--- src/rtl/ftc_pkg.sv ---
// Shared types and helpers for the five-to-three counter vector runner.
// A vector packs the stimulus {cin,i1,i2,i3,i4} above the expected result {c,cout,s}.
package ftc_pkg;

    localparam int FTC_IN_W  = 5;
    localparam int FTC_OUT_W = 3;
    localparam int FTC_VEC_W = 8;

    typedef enum logic [1:0] {
        IDLE = 2'd0,
        RUN  = 2'd1,
        DONE = 2'd2
    } ftc_run_state_e;

    function automatic logic [FTC_IN_W-1:0] vec_stim(input logic [FTC_VEC_W-1:0] v);
        return v[FTC_VEC_W-1 -: FTC_IN_W];
    endfunction

    function automatic logic [FTC_OUT_W-1:0] vec_exp(input logic [FTC_VEC_W-1:0] v);
        return v[FTC_OUT_W-1:0];
    endfunction

endpackage

--- src/rtl/ftc_vec_mem.sv ---
// Vector store: DEPTH x 8 register array, synchronous write, asynchronous read.
// Reads beyond DEPTH return zero so the caller may look one slot past the end.
module ftc_vec_mem
    import ftc_pkg::*;
#(
    parameter int DEPTH = 9,
    parameter int AW    = $clog2(DEPTH)
) (
    input  logic                 clk,
    input  logic                 i_we,
    input  logic [AW-1:0]        i_waddr,
    input  logic [FTC_VEC_W-1:0] i_wdata,
    input  logic [AW-1:0]        i_raddr,
    output logic [FTC_VEC_W-1:0] o_rdata
);

    logic [FTC_VEC_W-1:0] r_mem [DEPTH];

    // NOTE: the array has no reset on purpose; loaded vectors must survive a reset.
    always_ff @(posedge clk) begin
        if (i_we) begin
            r_mem[i_waddr] <= i_wdata;
        end
    end

    assign o_rdata = (32'(i_raddr) < 32'(DEPTH)) ? r_mem[i_raddr] : '0;

endmodule

--- src/rtl/ftc_vector_runner.sv ---
// Stimulus/check engine for the FTC adder cell: drives stored stimuli, samples the
// FTC result SETTLE cycles later and tallies mismatches against the stored expectations.
module ftc_vector_runner
    import ftc_pkg::*;
#(
    parameter int DEPTH  = 9,
    parameter int SETTLE = 0,
    parameter int ERR_W  = 7
) (
    input  logic                         clk,
    input  logic                         rst_n,
    input  logic                         load_en,
    input  logic [$clog2(DEPTH)-1:0]     load_addr,
    input  logic [FTC_VEC_W-1:0]         load_data,
    input  logic [$clog2(DEPTH+1)-1:0]   num_vec,
    input  logic                         start,
    output logic [FTC_IN_W-1:0]          dut_in,
    input  logic [FTC_OUT_W-1:0]         dut_out,
    output logic                         busy,
    output logic                         done,
    output logic [ERR_W-1:0]             errors,
    output logic [ERR_W-1:0]             vec_idx,
    output logic                         fail_valid,
    output logic [ERR_W-1:0]             fail_index,
    output logic [FTC_OUT_W-1:0]         fail_got
);

    localparam int AW = $clog2(DEPTH);
    localparam int NW = $clog2(DEPTH + 1);
    localparam int SW = (SETTLE > 0) ? $clog2(SETTLE + 1) : 1;

    ftc_run_state_e         r_state;
    ftc_run_state_e         w_state_nxt;
    logic [AW-1:0]          r_idx;
    logic [NW-1:0]          r_num;
    logic [SW-1:0]          r_settle;
    logic [FTC_IN_W-1:0]    r_dut_in;
    logic [FTC_OUT_W-1:0]   r_exp;
    logic [ERR_W-1:0]       r_errors;
    logic                   r_fail_valid;
    logic [ERR_W-1:0]       r_fail_index;
    logic [FTC_OUT_W-1:0]   r_fail_got;

    logic                   w_we;
    logic                   w_accept;
    logic                   w_cmp;
    logic                   w_last;
    logic                   w_mismatch;
    logic [NW-1:0]          w_num_clamp;
    logic [AW-1:0]          w_rd_addr;
    logic [FTC_VEC_W-1:0]   w_mem_rd;
    logic [FTC_VEC_W-1:0]   w_rd_vec;

    assign w_we        = load_en && (r_state != RUN) && (32'(load_addr) < 32'(DEPTH));
    assign w_num_clamp = (32'(num_vec) > 32'(DEPTH)) ? NW'(DEPTH) : num_vec;
    assign w_last      = (NW'(r_idx) + NW'(1)) == r_num;
    assign w_mismatch  = dut_out != r_exp;

    // The store is read one slot ahead of the driven vector; a write landing on the
    // same edge as start is forwarded so the run sees the new data.
    assign w_rd_addr = w_accept ? '0 : r_idx + AW'(1);
    assign w_rd_vec  = (w_we && (load_addr == w_rd_addr)) ? load_data : w_mem_rd;

    ftc_vec_mem #(
        .DEPTH (DEPTH),
        .AW    (AW)
    ) u_mem (
        .clk     (clk),
        .i_we    (w_we),
        .i_waddr (load_addr),
        .i_wdata (load_data),
        .i_raddr (w_rd_addr),
        .o_rdata (w_mem_rd)
    );

    // NOTE: state registers use non-blocking assignments so every flop samples pre-edge values.
    always_ff @(posedge clk or negedge rst_n) begin
        if (!rst_n) begin
            r_state <= IDLE;
        end else begin
            r_state <= w_state_nxt;
        end
    end

    // NOTE: every output of this block is defaulted first so no latch is inferred.
    always_comb begin
        w_state_nxt = r_state;
        w_accept    = 1'b0;
        w_cmp       = 1'b0;
        case (r_state)
            IDLE, DONE: begin
                if (start) begin
                    w_accept    = 1'b1;
                    w_state_nxt = (w_num_clamp == '0) ? DONE : RUN;
                end
            end
            RUN: begin
                if (r_settle == SW'(SETTLE)) begin
                    w_cmp = 1'b1;
                    if (w_last) begin
                        w_state_nxt = DONE;
                    end
                end
            end
            default: w_state_nxt = IDLE;
        endcase
    end

    always_ff @(posedge clk or negedge rst_n) begin
        if (!rst_n) begin
            r_idx        <= '0;
            r_num        <= '0;
            r_settle     <= '0;
            r_dut_in     <= '0;
            r_exp        <= '0;
            r_errors     <= '0;
            r_fail_valid <= 1'b0;
            r_fail_index <= '0;
            r_fail_got   <= '0;
        end else if (w_accept) begin
            r_errors     <= '0;
            r_fail_valid <= 1'b0;
            r_fail_index <= '0;
            r_fail_got   <= '0;
            r_num        <= w_num_clamp;
            r_settle     <= '0;
            r_idx        <= '0;
            if (w_num_clamp != '0) begin
                r_dut_in <= vec_stim(w_rd_vec);
                r_exp    <= vec_exp(w_rd_vec);
            end
        end else if (w_cmp) begin
            r_settle <= '0;
            if (w_mismatch) begin
                if (r_errors != '1) begin
                    r_errors <= r_errors + ERR_W'(1);
                end
                if (!r_fail_valid) begin
                    r_fail_valid <= 1'b1;
                    r_fail_index <= ERR_W'(r_idx);
                    r_fail_got   <= dut_out;
                end
            end
            if (!w_last) begin
                r_idx    <= r_idx + AW'(1);
                r_dut_in <= vec_stim(w_rd_vec);
                r_exp    <= vec_exp(w_rd_vec);
            end
        end else if (r_state == RUN) begin
            r_settle <= r_settle + SW'(1);
        end
    end

    assign dut_in     = r_dut_in;
    assign busy       = (r_state == RUN);
    assign done       = (r_state == DONE);
    assign errors     = r_errors;
    assign vec_idx    = ERR_W'(r_idx);
    assign fail_valid = r_fail_valid;
    assign fail_index = r_fail_index;
    assign fail_got   = r_fail_got;

endmodule

--- config.mk ---
export PLATFORM = asap7
export DESIGN_NAME = ftc_vector_runner
export DESIGN_NICKNAME = d
export VERILOG_FILES = /design/src/rtl/ftc_pkg.sv /design/src/rtl/ftc_vec_mem.sv /design/src/rtl/ftc_vector_runner.sv
export SDC_FILE = /design/constraint.sdc
export NUM_CORES = 1
export LEC_CHECK = 0
export BUFFER_PORTS_ARGS = -buffer_cell BUFx2_ASAP7_75t_R
export CORE_MARGIN = 2
export CORE_UTILIZATION = 60
export CORNER = BC
export DETAILED_ROUTE_END_ITERATION = 10
export PLACE_DENSITY = 0.82
export SLEW_MARGIN = 20
export SYNTH_ARGS = -nofsm -noshare
export SYNTH_HDL_FRONTEND = slang
export SYNTH_SLANG_ARGS = --single-unit
--- constraint.sdc ---
# times in ps, capacitances in fF
create_clock -name clk -period 280 [get_ports clk]
set_input_delay 70 -clock clk [delete_from_list [all_inputs] [get_ports clk]]
set_output_delay 70 -clock clk [all_outputs]
set_load 1 [all_outputs]
--- asap7_excerpts/config.mk ---
# Some lines of asap7/config.mk
# The design's config.mk overrides what is set with ?=.
export DONT_USE_CELLS          = *x1p*_ASAP7* *xp*_ASAP7*
export DONT_USE_CELLS          += SDF* ICG*
export IO_PLACER_H             ?= M4
export IO_PLACER_V             ?= M5
export PLACE_DENSITY ?= 0.60
export MIN_ROUTING_LAYER       ?= M2
export MIN_CLK_ROUTING_LAYER   ?= M4
export MAX_ROUTING_LAYER       ?= M7
--- asap7_excerpts/tech.lef ---
# Some lines of asap7/lef/asap7_tech_1x_201209.lef
LAYER M2
  TYPE ROUTING ;
  DIRECTION HORIZONTAL ;
  WIDTH 0.018 ;
  PITCH 0.045 0.036 ;
END M2
LAYER M3
  TYPE ROUTING ;
  DIRECTION VERTICAL ;
  PITCH 0.036 ;
  WIDTH 0.018 ;
END M3
LAYER M4
  TYPE ROUTING ;
  DIRECTION HORIZONTAL ;
  PITCH 0.048 ;
  WIDTH 0.024 ;
END M4
LAYER M5
  TYPE ROUTING ;
  DIRECTION VERTICAL ;
  PITCH 0.048 ;
  WIDTH 0.024 ;
END M5
LAYER M6
  TYPE ROUTING ;
  DIRECTION HORIZONTAL ;
  PITCH 0.064 ;
  WIDTH 0.032 ;
END M6
LAYER M7
  TYPE ROUTING ;
  DIRECTION VERTICAL ;
  PITCH 0.064 ;
  WIDTH 0.032 ;
  TYPE ROUTING ;
  DIRECTION VERTICAL ;
END M7
# Some lines of asap7/lef/asap7sc7p5t_28_R_1x_220121a.lef
SITE asap7sc7p5t
  CLASS CORE ;
  SIZE 0.054 BY 0.270 ;
END asap7sc7p5t
--- asap7_excerpts/setRC.tcl ---
# Some lines of asap7/setRC.tcl
# Resistance in kohm and capacitance in fF, per um of wire. Final timing uses extracted values instead.
set_layer_rc -layer M2 -resistance 4.62311E-02 -capacitance 1.84542E-01
set_layer_rc -layer M3 -resistance 3.63251E-02 -capacitance 1.53955E-01
set_layer_rc -layer M4 -resistance 2.03083E-02 -capacitance 1.89434E-01
set_layer_rc -layer M5 -resistance 1.93005E-02 -capacitance 1.71593E-01
set_layer_rc -layer M6 -resistance 1.18619E-02 -capacitance 1.76146E-01
set_layer_rc -layer M7 -resistance 1.25311E-02 -capacitance 1.47030E-01
set_wire_rc -signal -resistance 3.23151E-02 -capacitance 1.73323E-01
set_wire_rc -clock -resistance 5.13971E-02 -capacitance 1.44549E-01
--- asap7_excerpts/cells.lib ---
/* Excerpt of the cell library that the flow read, with its values unchanged. Cells: for some kinds
   of gate, the type with the most instances after synthesis (run 1). It also covers part of the
   worst setup path after layout (run 1). Some of that path's arcs have their delay table, in full.
   Units and nominal conditions, the same in each file, are given once. Other cells, attributes and
   tables are omitted. */
/* asap7/lib/NLDM/asap7sc7p5t_AO_RVT_FF_nldm_211120.lib.gz */
library (asap7sc7p5t_AO_RVT_FF_nldm_211120) {
  delay_model : table_lookup;
  capacitive_load_unit (1,ff);
  leakage_power_unit : "1pW";
  time_unit : "1ps";
  voltage_unit : "1V";
  input_threshold_pct_fall : 50;
  input_threshold_pct_rise : 50;
  nom_temperature : 0;
  nom_voltage : 0.77;
  output_threshold_pct_fall : 50;
  output_threshold_pct_rise : 50;
  slew_lower_threshold_pct_fall : 10;
  slew_lower_threshold_pct_rise : 10;
  slew_upper_threshold_pct_fall : 90;
  slew_upper_threshold_pct_rise : 90;
  operating_conditions (PVT_0P77V_0C) {
    process : 1;
    temperature : 0;
    voltage : 0.77;
  }
  cell (AO21x1_ASAP7_75t_R) {
    area : 0.08748;
    leakage_power () {
      value : 82.0151;
    }
    pin (Y) {
      direction : output;
      function : "(A1 * A2) + (B)";
    }
    pin (A1) {
      direction : input;
      capacitance : 0.620008;
      rise_capacitance : 0.620008;
      fall_capacitance : 0.611597;
    }
    pin (A2) {
      direction : input;
      capacitance : 0.634173;
      rise_capacitance : 0.634173;
      fall_capacitance : 0.634001;
    }
    pin (B) {
      direction : input;
      capacitance : 0.634463;
      rise_capacitance : 0.626818;
      fall_capacitance : 0.634463;
    }
  }
}
/* asap7/lib/NLDM/asap7sc7p5t_INVBUF_RVT_FF_nldm_220122.lib.gz */
library (asap7sc7p5t_INVBUF_RVT_FF_nldm_211120) {
  lu_table_template (delay_template_7x7_x1) {
    variable_1 : input_net_transition;
    variable_2 : total_output_net_capacitance;
  }
  cell (BUFx2_ASAP7_75t_R) {
    area : 0.0729;
    pin (Y) {
      direction : output;
      function : "A";
      timing () {
        related_pin : "A";
        timing_sense : positive_unate;
        timing_type : combinational;
        cell_rise (delay_template_7x7_x1) {
          index_1 ("5, 10, 20, 40, 80, 160, 320");
          index_2 ("1.44, 2.88, 5.76, 11.52, 23.04, 46.08, 92.16");
          values ( \
            "12.833, 15.1458, 19.2469, 27.0069, 42.2618, 72.6543, 133.354", \
            "14.375, 16.6819, 20.7855, 28.5441, 43.7948, 74.1835, 134.892", \
            "17.1077, 19.4002, 23.4934, 31.2509, 46.5124, 76.8973, 137.61", \
            "20.8177, 23.184, 27.2907, 35.1222, 50.3904, 80.7705, 141.482", \
            "25.6039, 28.1015, 32.3042, 40.0777, 55.4388, 85.8452, 146.558", \
            "31.6728, 34.398, 38.8072, 46.5747, 61.8341, 92.0182, 152.527", \
            "38.4882, 41.6179, 46.4592, 54.3858, 69.8277, 100.137, 160.306" \
          );
        }
      }
    }
    pin (A) {
      direction : input;
      capacitance : 0.577042;
      rise_capacitance : 0.577042;
      fall_capacitance : 0.576706;
    }
  }
  cell (INVx1_ASAP7_75t_R) {
    area : 0.04374;
    leakage_power () {
      value : 32.6162;
    }
    pin (Y) {
      direction : output;
      function : "!A";
      timing () {
        related_pin : "A";
        timing_sense : negative_unate;
        timing_type : combinational;
        cell_rise (delay_template_7x7_x1) {
          index_1 ("5, 10, 20, 40, 80, 160, 320");
          index_2 ("0.72, 1.44, 2.88, 5.76, 11.52, 23.04, 46.08");
          values ( \
            "5.14806, 7.10554, 10.9386, 18.4988, 33.611, 63.8098, 124.057", \
            "6.61307, 8.77241, 12.5882, 20.1878, 35.2695, 65.3812, 125.717", \
            "8.68634, 11.5546, 16.0743, 23.6779, 38.7117, 68.7532, 129.057", \
            "11.5826, 15.3862, 21.4407, 30.6086, 45.8807, 76.0423, 136.01", \
            "15.5679, 20.7902, 28.861, 41.2033, 59.6935, 89.9615, 149.886", \
            "21.3729, 28.3053, 39.0587, 55.8996, 80.5968, 117.616, 178.899", \
            "30.1036, 39.2435, 53.6985, 75.924, 109.691, 159.007, 233.942" \
          );
        }
      }
    }
    pin (A) {
      direction : input;
      capacitance : 0.683716;
      rise_capacitance : 0.683678;
      fall_capacitance : 0.683716;
    }
  }
}
/* asap7/lib/NLDM/asap7sc7p5t_SIMPLE_RVT_FF_nldm_211120.lib.gz */
library (asap7sc7p5t_SIMPLE_RVT_FF_nldm_250407) {
  cell (NOR2x1_ASAP7_75t_R) {
    area : 0.08748;
    cell_leakage_power : 45.8729;
    leakage_power () {
      value : 45.8729;
    }
    pin (Y) {
      direction : output;
      function : "(!A * !B)";
    }
    pin (A) {
      direction : input;
      capacitance : 1.08944;
      rise_capacitance : 1.05275;
      fall_capacitance : 1.08944;
    }
    pin (B) {
      direction : input;
      capacitance : 1.10419;
      rise_capacitance : 1.10419;
      fall_capacitance : 1.10223;
    }
  }
}
/* asap7/lib/NLDM/asap7sc7p5t_SEQ_RVT_FF_nldm_220123.lib */
library (asap7sc7p5t_SEQ_RVT_FF_nldm_220123) {
  lu_table_template (delay_template_7x7) {
    variable_1 : input_net_transition;
    variable_2 : total_output_net_capacitance;
  }
  cell (DFFASRHQNx1_ASAP7_75t_R) {
    area : 0.37908;
    pin (QN) {
      direction : output;
      function : "IQN";
      timing () {
        related_pin : "CLK";
        timing_sense : non_unate;
        timing_type : rising_edge;
        cell_fall (delay_template_7x7) {
          index_1 ("5, 10, 20, 40, 80, 160, 320");
          index_2 ("0.72, 1.44, 2.88, 5.76, 11.52, 23.04, 46.08");
          values ( \
            "36.5224, 40.4407, 46.7566, 56.3899, 71.9257, 99.6584, 153.253", \
            "38.0546, 41.9779, 48.2945, 57.9249, 73.4601, 101.169, 154.744", \
            "40.8568, 44.7739, 51.0991, 60.73, 76.2625, 103.966, 157.508", \
            "45.0069, 48.9207, 55.2367, 64.8754, 80.4174, 108.155, 161.747", \
            "50.5199, 54.4289, 60.7485, 70.3828, 85.9414, 113.695, 167.257", \
            "57.7569, 61.6462, 67.9493, 77.5765, 93.1119, 120.851, 174.49", \
            "66.8251, 70.6945, 76.9778, 86.5942, 102.135, 129.85, 183.41" \
          );
        }
      }
    }
    pin (CLK) {
      direction : input;
      capacitance : 0.503152;
      rise_capacitance : 0.503152;
      fall_capacitance : 0.502958;
    }
    pin (D) {
      direction : input;
      capacitance : 0.623429;
      rise_capacitance : 0.623429;
      fall_capacitance : 0.620511;
    }
    pin (RESETN) {
      direction : input;
      capacitance : 0.802909;
      rise_capacitance : 0.802909;
      fall_capacitance : 0.800303;
    }
    pin (SETN) {
      direction : input;
      capacitance : 1.16446;
      rise_capacitance : 1.16211;
      fall_capacitance : 1.16446;
    }
    ff (IQN,IQNN) {
      clear : "!SETN";
      clocked_on : "CLK";
      next_state : "!D";
      preset : "!RESETN";
    }
  }
  cell (DFFHQNx1_ASAP7_75t_R) {
    area : 0.2916;
    leakage_power () {
      value : 150.698;
    }
    pin (QN) {
      direction : output;
      function : "IQN";
    }
    pin (CLK) {
      direction : input;
      capacitance : 0.52201;
      rise_capacitance : 0.517449;
      fall_capacitance : 0.52201;
    }
    pin (D) {
      direction : input;
      capacitance : 0.62135;
      rise_capacitance : 0.62135;
      fall_capacitance : 0.619256;
    }
    ff (IQN,IQNN) {
      clocked_on : "CLK";
      next_state : "!D";
    }
  }
}
The excerpt's cells in the synthesized netlist (run 1)
cells by type
  cell type         number  total area (um^2)
  AO21x1            88      7.698
  NOR2x1            78      6.823
  DFFHQNx1          72      20.995
  INVx1             36      1.575
  DFFASRHQNx1       34      12.889
  BUFx2             26      1.895
  other types (32)  199     22.614
  total             533     74.489

Cell delays on the worst setup path of the routed design (run 1)
With extracted wires. A load is pins plus wire; the timer also models wire resistance, so a delay can differ from the table's value at that load.

start of the path
  kind = register -> output
  launch clock arrival = 48.9 ps

arcs
  cell type    pins     transitions  wire delay to the input (ps)  input slew (ps)  fanout  load capacitance (fF)  cell delay (ps)
  DFFASRHQNx1  CLK->QN  rise->fall   0.0                           22.0             2       1.58                   45.8
  BUFx3        A->Y     fall->fall   0.1                           19.9             8       6.31                   21.2
  INVx1        A->Y     fall->rise   0.4                           14.8             3       2.22                   12.3
  BUFx3        A->Y     rise->rise   0.1                           17.0             23      18.46                  29.2
  BUFx2        A->Y     rise->rise   5.2                           45.4             1       1.17                   21.0

end of the path
  arrival time = 184.2 ps
  data required time = 210.0 ps
  slack = 25.8 ps

==> impl_metrics.env, run 1 <==
export IMPL_cts_clk_slew_worst_paths_ps=24
export IMPL_period_share_pct=90.8
export IMPL_setup_violations=0
export IMPL_crit_fanout=23
export IMPL_n_fill_cell=626
export IMPL_drc=0
export IMPL_r2r_end="dut_in[4]$_DFFE_PN0P_"
export IMPL_synth_seq_cells=106
export IMPL_io_pins=55
export IMPL_ys_seq_area_share_pct=45.5
export IMPL_area_delta_synth_final_pct=9.57
export IMPL_fin_cells=687
export IMPL_criticalPathCategory="reg -> out"
export IMPL_die_w_um=15.1
export IMPL_post_route_min_period_ps=254
export IMPL_drive_above_1_share_pct=23.9
export IMPL_postSynth_asyncResetShare_pct=32.1
export IMPL_routed_wl_um=1480
export IMPL_crit_path_start_kind="flip-flop"
export IMPL_synthTopCellsByArea="DFFHQNx1, DFFASRHQNx1, AO21x1"
export IMPL_wl_m2_um=579
export IMPL_min_delay_worst_endpoint="fail_got[2]$_DFFE_PN0P_"
export IMPL_syn_cell_area_um2=74.5
export IMPL_design_area_um2=81.6
export IMPL_fmax_mhz=3930
export IMPL_cts_hold_buf=0
export IMPL_relSlewSlack_pct=63.5
export IMPL_dpl_cell_area_um2=79.6
export IMPL_irDropWorstVdd_mv=15.3
export IMPL_grt_pass1_vias=4480
export IMPL_tritoncts="done"
export IMPL_fin_worst_skew_ps=3.67
export IMPL_clk_path_buf_depth=2
export IMPL_worst_pin_slew_ps=117
export IMPL_total_power_mw=2.94
export IMPL_h_tree_depth=3
export IMPL_cts_buffers_inserted=9
export IMPL_cp_startpoint="r_idx[0]$_DFFE_PN0P_"
export IMPL_hold_depth=2
export IMPL_preCtsSetupSlack_ps=14.9
export IMPL_m4_wirelength_um=208
export IMPL_grt_max_degree=35
export IMPL_via_count=5078
export IMPL_dr_pass1_iters=4
export IMPL_p_leak_nw=44.4
export IMPL_critPathArrivalTime_ps=184
export IMPL_globalplace_congestion=0.563
export IMPL_reg2reg_depth=6
export IMPL_dp_cells=671
export IMPL_synth_warning_count=1
export IMPL_cts_sinks=106
export IMPL_diodes=0
export IMPL_portBuffers=48
export IMPL_outcome="finished clean"
export IMPL_rrSetupSlack_ps=32
export IMPL_worstHoldStart="dut_out[2]"
export IMPL_synth_top_area_share_pct=28.2
export IMPL_core_um2=120
export IMPL_syn_inst=533
export IMPL_rows=40
export IMPL_maxCapViolations=0
export IMPL_synthFlopType="DFFHQNx1"
export IMPL_final_max_slew_viol_count=0
export IMPL_worstReg2RegStart="r_state[0]$_DFFE_PN0P_"
export IMPL_min_path_type="in -> reg"
export IMPL_dp_hpwl_um=1080
export IMPL_start_util_pct=62.3
export IMPL_syn_avg_cell_area_um2=0.140
export IMPL_nets=625
export IMPL_grt_use_total_pct=7.80
export IMPL_wl_m3_um=664
export IMPL_post_drt_wl_per_cell_um=2.15
export IMPL_die_h_um=15.1
export IMPL_cp_end_kind="primary output"
export IMPL_drt_iter0_drc=196
export IMPL_power_density_nw_per_um2=36000
export IMPL_fin_tns_setup_ps=0
export IMPL_cts_setup_buffers=0
export IMPL_die_area_um2=229
export IMPL_rsz0062_at_grt="false"
export IMPL_grt_pass1_wl_um=2330
export IMPL_cts_resized_gates=0
export IMPL_fin_ws_ps=25.8
export IMPL_ant_nets=0
export IMPL_clock_latency_ps=50
export IMPL_crit_required_ps=210
export IMPL_grt_overflow=0
export IMPL_hold_viol=0
export IMPL_synth_top_area_cell="DFFHQNx1"
export IMPL_cts_root_buffer="BUFx4"
export IMPL_post_drt_via_cell_ratio=7.39
export IMPL_ys_types=38
## final cells by class
cell class                 instances  area, um2  area share (%)
multi-input combinational        342       34.9            42.7
tie                               40       1.75            2.14
sequential                       106       33.9            41.5
tap                               80       2.33            2.86
clock buffer                      12       1.66            2.04
clock inverter                     4      0.365           0.447
timing repair buffer              65       5.04            6.18
inverter                          38       1.69            2.07
## per-stage QoR
| step | hold WS [ps] | util [%] |
|---|---|---|
| after floorplan | 37.2 | - |
| after global placement | 39.1 | 66.6 |
| after detailed placement | 39.4 | 66.6 |
| after CTS | 33.3 | 68.3 |
| after global routing | 32.0 | 68.3 |
| final | 34.4 | 68.3 |
## cell usage after synthesis (2+ instances only)
cell and n:
OR5x1 2, BUFx6f 3, AOI22x1 8, INVx2 2
AOI21x1 10, AO32x1 14, AO221x1 13, OA21x2 13
NOR2x1 78, AND3x1 21, OR3x1 18, AND2x2 13
DFFASRHQNx1 34, XNOR2x2 10, OAI21x1 2, INVx1 36
BUFx2 26, NAND2x1 8, AO21x1 88, BUFx3 14
DFFHQNx1 72, XNOR2x1 4, OR4x1 10, OA22x2 10
XOR2x2 3, OA211x2 9
## power breakdown
group	total, mW	internal [mW]	switching (mW)
Clock	0.364	0.164	0.200
Sequential	1.25	1.04	0.215
Combinational	1.32	0.730	0.590
## cell usage in the layout, fill, tap and decap left out, types with 2 or more instances in the layout
master	synthesis	layout
AO21x1	88	88
NOR2x1	78	78
DFFHQNx1	72	72
BUFx2	26	49
INVx1	36	36
DFFASRHQNx1	34	34
TIEHIx1	1	34
AND3x1	21	21
OR3x1	18	18
BUFx3	14	16
AO32x1	14	14
AND2x2	13	13
OA21x2	13	13
AO221x1	13	13
OR4x1	10	10
AOI21x1	10	10
XNOR2x2	10	10
OA22x2	10	10
OA211x2	9	9
BUFx4	0	9
NAND2x1	8	8
AOI22x1	8	8
TIELOx1	1	6
XNOR2x1	4	4
XOR2x2	3	3
INVx2	2	2
OR5x1	2	2
OAI21x1	2	2
INVx3	0	2
## worst max-delay path: stages (launching register included)
cell and delay (ps):
DFFASRHQNx1 46, BUFx3 21, INVx1 12, BUFx3 29, BUFx2 21
## sequential cells by signal, indices dropped and copies added, names as in the netlist, 3 cells and up
register and flops:
dut_in 5, errors 7, fail_got 3, fail_index 4, r_exp 3, r_idx 4, r_num 4, u_mem.r_mem 72
## layer usage
metal  GRT usage, %  part of all wire (%)
M7                0                     0
M6                0                     0
M5             1.93                   1.9
M4             2.32                    14
M3             13.6                    45
M2             20.5                    39
## how the worst max path moves through the flow
stage	cells after the start	slack [ps]	endpoint
final	4	26	vec_idx[0]
after global routing	4	18	vec_idx[0]
after CTS	4	25	vec_idx[0]
after detailed placement	7	15	r_exp[0]$_DFFE_PN0P_
after global placement	7	17	dut_in[4]$_DFFE_PN0P_
after floorplan	8	37	r_exp[0]$_DFFE_PN0P_
## logic make-up (layout without fill, tap and decap cells)
logic type | Yosys count | after routing | synth area share (%)
simple gates | 157 | 157 | 19.2
other cells | 2 | 40 | 0.117
buf+inv | 83 | 119 | 7.56
flops | 106 | 106 | 45.5
compound gates | 168 | 168 | 23.9
xor+xnor | 17 | 17 | 3.74
Note: power is estimated with default switching activity, not from simulation.
==> run 2: changes to the inputs <==
--- a/config.mk
+++ b/config.mk
@@ -6,11 +6,13 @@
 export NUM_CORES = 1
 export LEC_CHECK = 0
 export BUFFER_PORTS_ARGS = -buffer_cell BUFx2_ASAP7_75t_R
+export CELL_PAD_IN_SITES_DETAIL_PLACEMENT = 0
+export CELL_PAD_IN_SITES_GLOBAL_PLACEMENT = 1
 export CORE_MARGIN = 2
-export CORE_UTILIZATION = 60
+export CORE_UTILIZATION = 48
 export CORNER = BC
 export DETAILED_ROUTE_END_ITERATION = 10
-export PLACE_DENSITY = 0.82
+export PLACE_DENSITY_LB_ADDON = 0.1
 export SLEW_MARGIN = 20
 export SYNTH_ARGS = -nofsm -noshare
 export SYNTH_HDL_FRONTEND = slang
==> run 2 against run 1 <==
  * Register-to-register slack got worse by 7 ps
  * Largest power group unchanged
  * Worst hold slack got worse by 0.92 ps
  * Non-clock buffer count increased by 1
  * Die area rose by 18%
  * Sequential share of layout area is 0.12 points lower
==> impl_metrics.env, run 2 (synthesis results as in run 1) <==
export IMPL_fin_worst_skew_ps=3.75
export IMPL_grt_pass1_wl_um=2420
export IMPL_routed_wl_um=1560
export IMPL_cts_resized_gates=0
export IMPL_rsz0062_at_grt="false"
export IMPL_cp_end_kind="flip-flop"
export IMPL_worst_pin_slew_ps=125
export IMPL_core_um2=150
export IMPL_clock_latency_ps=51
export IMPL_grt_max_degree=35
export IMPL_power_switching_mw=1.01
export IMPL_p_leak_nw=44.0
export IMPL_die_w_um=16.5
export IMPL_clkPwrFrac_pct=11.3
export IMPL_grt_overflow=0
export IMPL_h_tree_depth=3
export IMPL_rows=45
export IMPL_cts_sinks=106
export IMPL_cts_root_buffer="BUFx4"
export IMPL_fin_tns_setup_ps=0
export IMPL_design_area_um2=81.9
export IMPL_largest_register_ffs=72
export IMPL_diodes=0
export IMPL_ant_nets=0
export IMPL_period_share_pct=91.1
export IMPL_regArea_um2=33.9
export IMPL_outcome="finished clean"
export IMPL_maxCapViolations=0
export IMPL_die_area_um2=271
export IMPL_sw_frac_of_total_pct=35.0
export IMPL_criticalPathCategory="reg -> reg"
export IMPL_final_common_cell="AO21x1"
export IMPL_dr_pass1_iters=4
export IMPL_setup_violations=0
export IMPL_portBuffers=48
export IMPL_top_register="u_mem.r_mem"
export IMPL_start_util_pct=49.6
export IMPL_cts_buffers_inserted=9
export IMPL_drc=0
export IMPL_irDropWorstVdd_mv=6.10
export IMPL_dp_hpwl_um=1140
export IMPL_io_pins=55
export IMPL_crit_fanout=16
export IMPL_comb_power_share_pct=45.4
export IMPL_cts_clk_slew_worst_paths_ps=23
export IMPL_drive_above_1_share_pct=24.0
export IMPL_post_drt_via_cell_ratio=7.33
export IMPL_hold_viol=0
export IMPL_post_route_min_period_ps=255
export IMPL_final_max_slew_viol_count=0
export IMPL_power_density_nw_per_um2=35400
export IMPL_nets=626
export IMPL_grt_use_total_pct=7.04
export IMPL_post_drt_wl_per_cell_um=2.23
export IMPL_dpl_cell_area_um2=79.9
export IMPL_crit_path_start_kind="flip-flop"
export IMPL_multi_input_area_um2=34.9
export IMPL_cp_startpoint="r_idx[1]$_DFFE_PN0P_"
export IMPL_critPathArrivalTime_ps=293
export IMPL_preCtsSetupSlack_ps=23.3
export IMPL_die_h_um=16.5
export IMPL_tritoncts="done"
export IMPL_final_cell_mix="AO21x1, NOR2x1, DFFHQNx1"
export IMPL_cts_setup_buffers=0
export IMPL_grt_pass1_vias=4494
export IMPL_n_fill_cell=789
export IMPL_min_path_type="in -> async"
export IMPL_via_count=5114
export IMPL_globalplace_congestion=0.557
export IMPL_p_int_mw=1.88
export IMPL_fmax_mhz=3920
export IMPL_pwr_share_seq_pct=43.3
export IMPL_crit_required_ps=317
export IMPL_drt_iter0_drc=139
export IMPL_cts_hold_buf=0
export IMPL_rrSetupSlack_ps=25
export IMPL_area_delta_synth_final_pct=9.88
export IMPL_clk_path_buf_depth=2
export IMPL_fin_ws_ps=24.8
export IMPL_relSlewSlack_pct=60.9
export IMPL_worstReg2RegStart="r_idx[1]$_DFFE_PN0P_"
-- run 2: final timing paths --
path	cells after the start	end
max in group asynchronous	1	r_num[0]$_DFFE_PN0P_
min in group clk	2	r_num[3]$_DFFE_PN0P_
min reg2reg	1	dut_in[2]$_DFFE_PN0P_
min	1	errors[6]$_DFFE_PN0P_
max	7	dut_in[1]$_DFFE_PN0P_
max reg2reg	7	dut_in[1]$_DFFE_PN0P_
-- run 2: power groups by stage --
| stage | registers, mW | clock network [mW] | logic, mW |
|---|---|---|---|
| 6_report | 1.25 | 0.328 | 1.31 |
| 4_1_cts | 1.25 | 0.334 | 1.31 |
| 3_3_place_gp | 1.28 | 0 | 1.30 |
| 3_5_place_dp | 1.28 | 0 | 1.31 |
| 5_1_grt | 1.27 | 0.348 | 1.38 |
| 2_1_floorplan | 1.24 | 0 | 1.16 |
-- run 2: metrics by stage --
step / hold slack, ps / utilization [%] / cells / power, mW
2_1_floorplan: 37.2 / - / 571 / 2.40
3_3_place_gp: 38.9 / 53.2 / 682 / 2.58
3_5_place_dp: 38.9 / 53.2 / 682 / 2.59
4_1_cts: 31.6 / 54.5 / 698 / 2.90
5_1_grt: 29.8 / 54.5 / 698 / 3.00
6_report: 33.5 / 54.5 / 698 / 2.90
-- run 2: critical path: stages, from the launching register on --
cell and delay (ps):
DFFASRHQNx1 64, OR3x2 37, XNOR2x1 23, AND2x4 23
XNOR2x1 19, AND3x4 27, OR4x1 31, AOI22x1 11
-- run 2: cell type report --
type | instances | area share, %
clock inverters | 6 | 0.962
inverters | 38 | 2.07
flip-flops and latches | 106 | 41.4
tie cells | 40 | 2.14
well taps | 90 | 3.21
repair buffers | 66 | 6.20
multi-input cells | 342 | 42.6
clock buffers | 10 | 1.41
-- run 2: routing by layer --
layer / GRT usage (%) / wire (um) / part of all wire (%) / vias to the layer above
M1: - / - / - / 1932
M2: 17.6 / 689 / 44 / 2862
M3: 12.5 / 684 / 44 / 279
M4: 3.04 / 154 / 9.9 / 41
M5: 1.48 / 30 / 1.9 / 0
M6: 0 / 0 / 0 / 0
M7: 0 / 0 / 0 / -
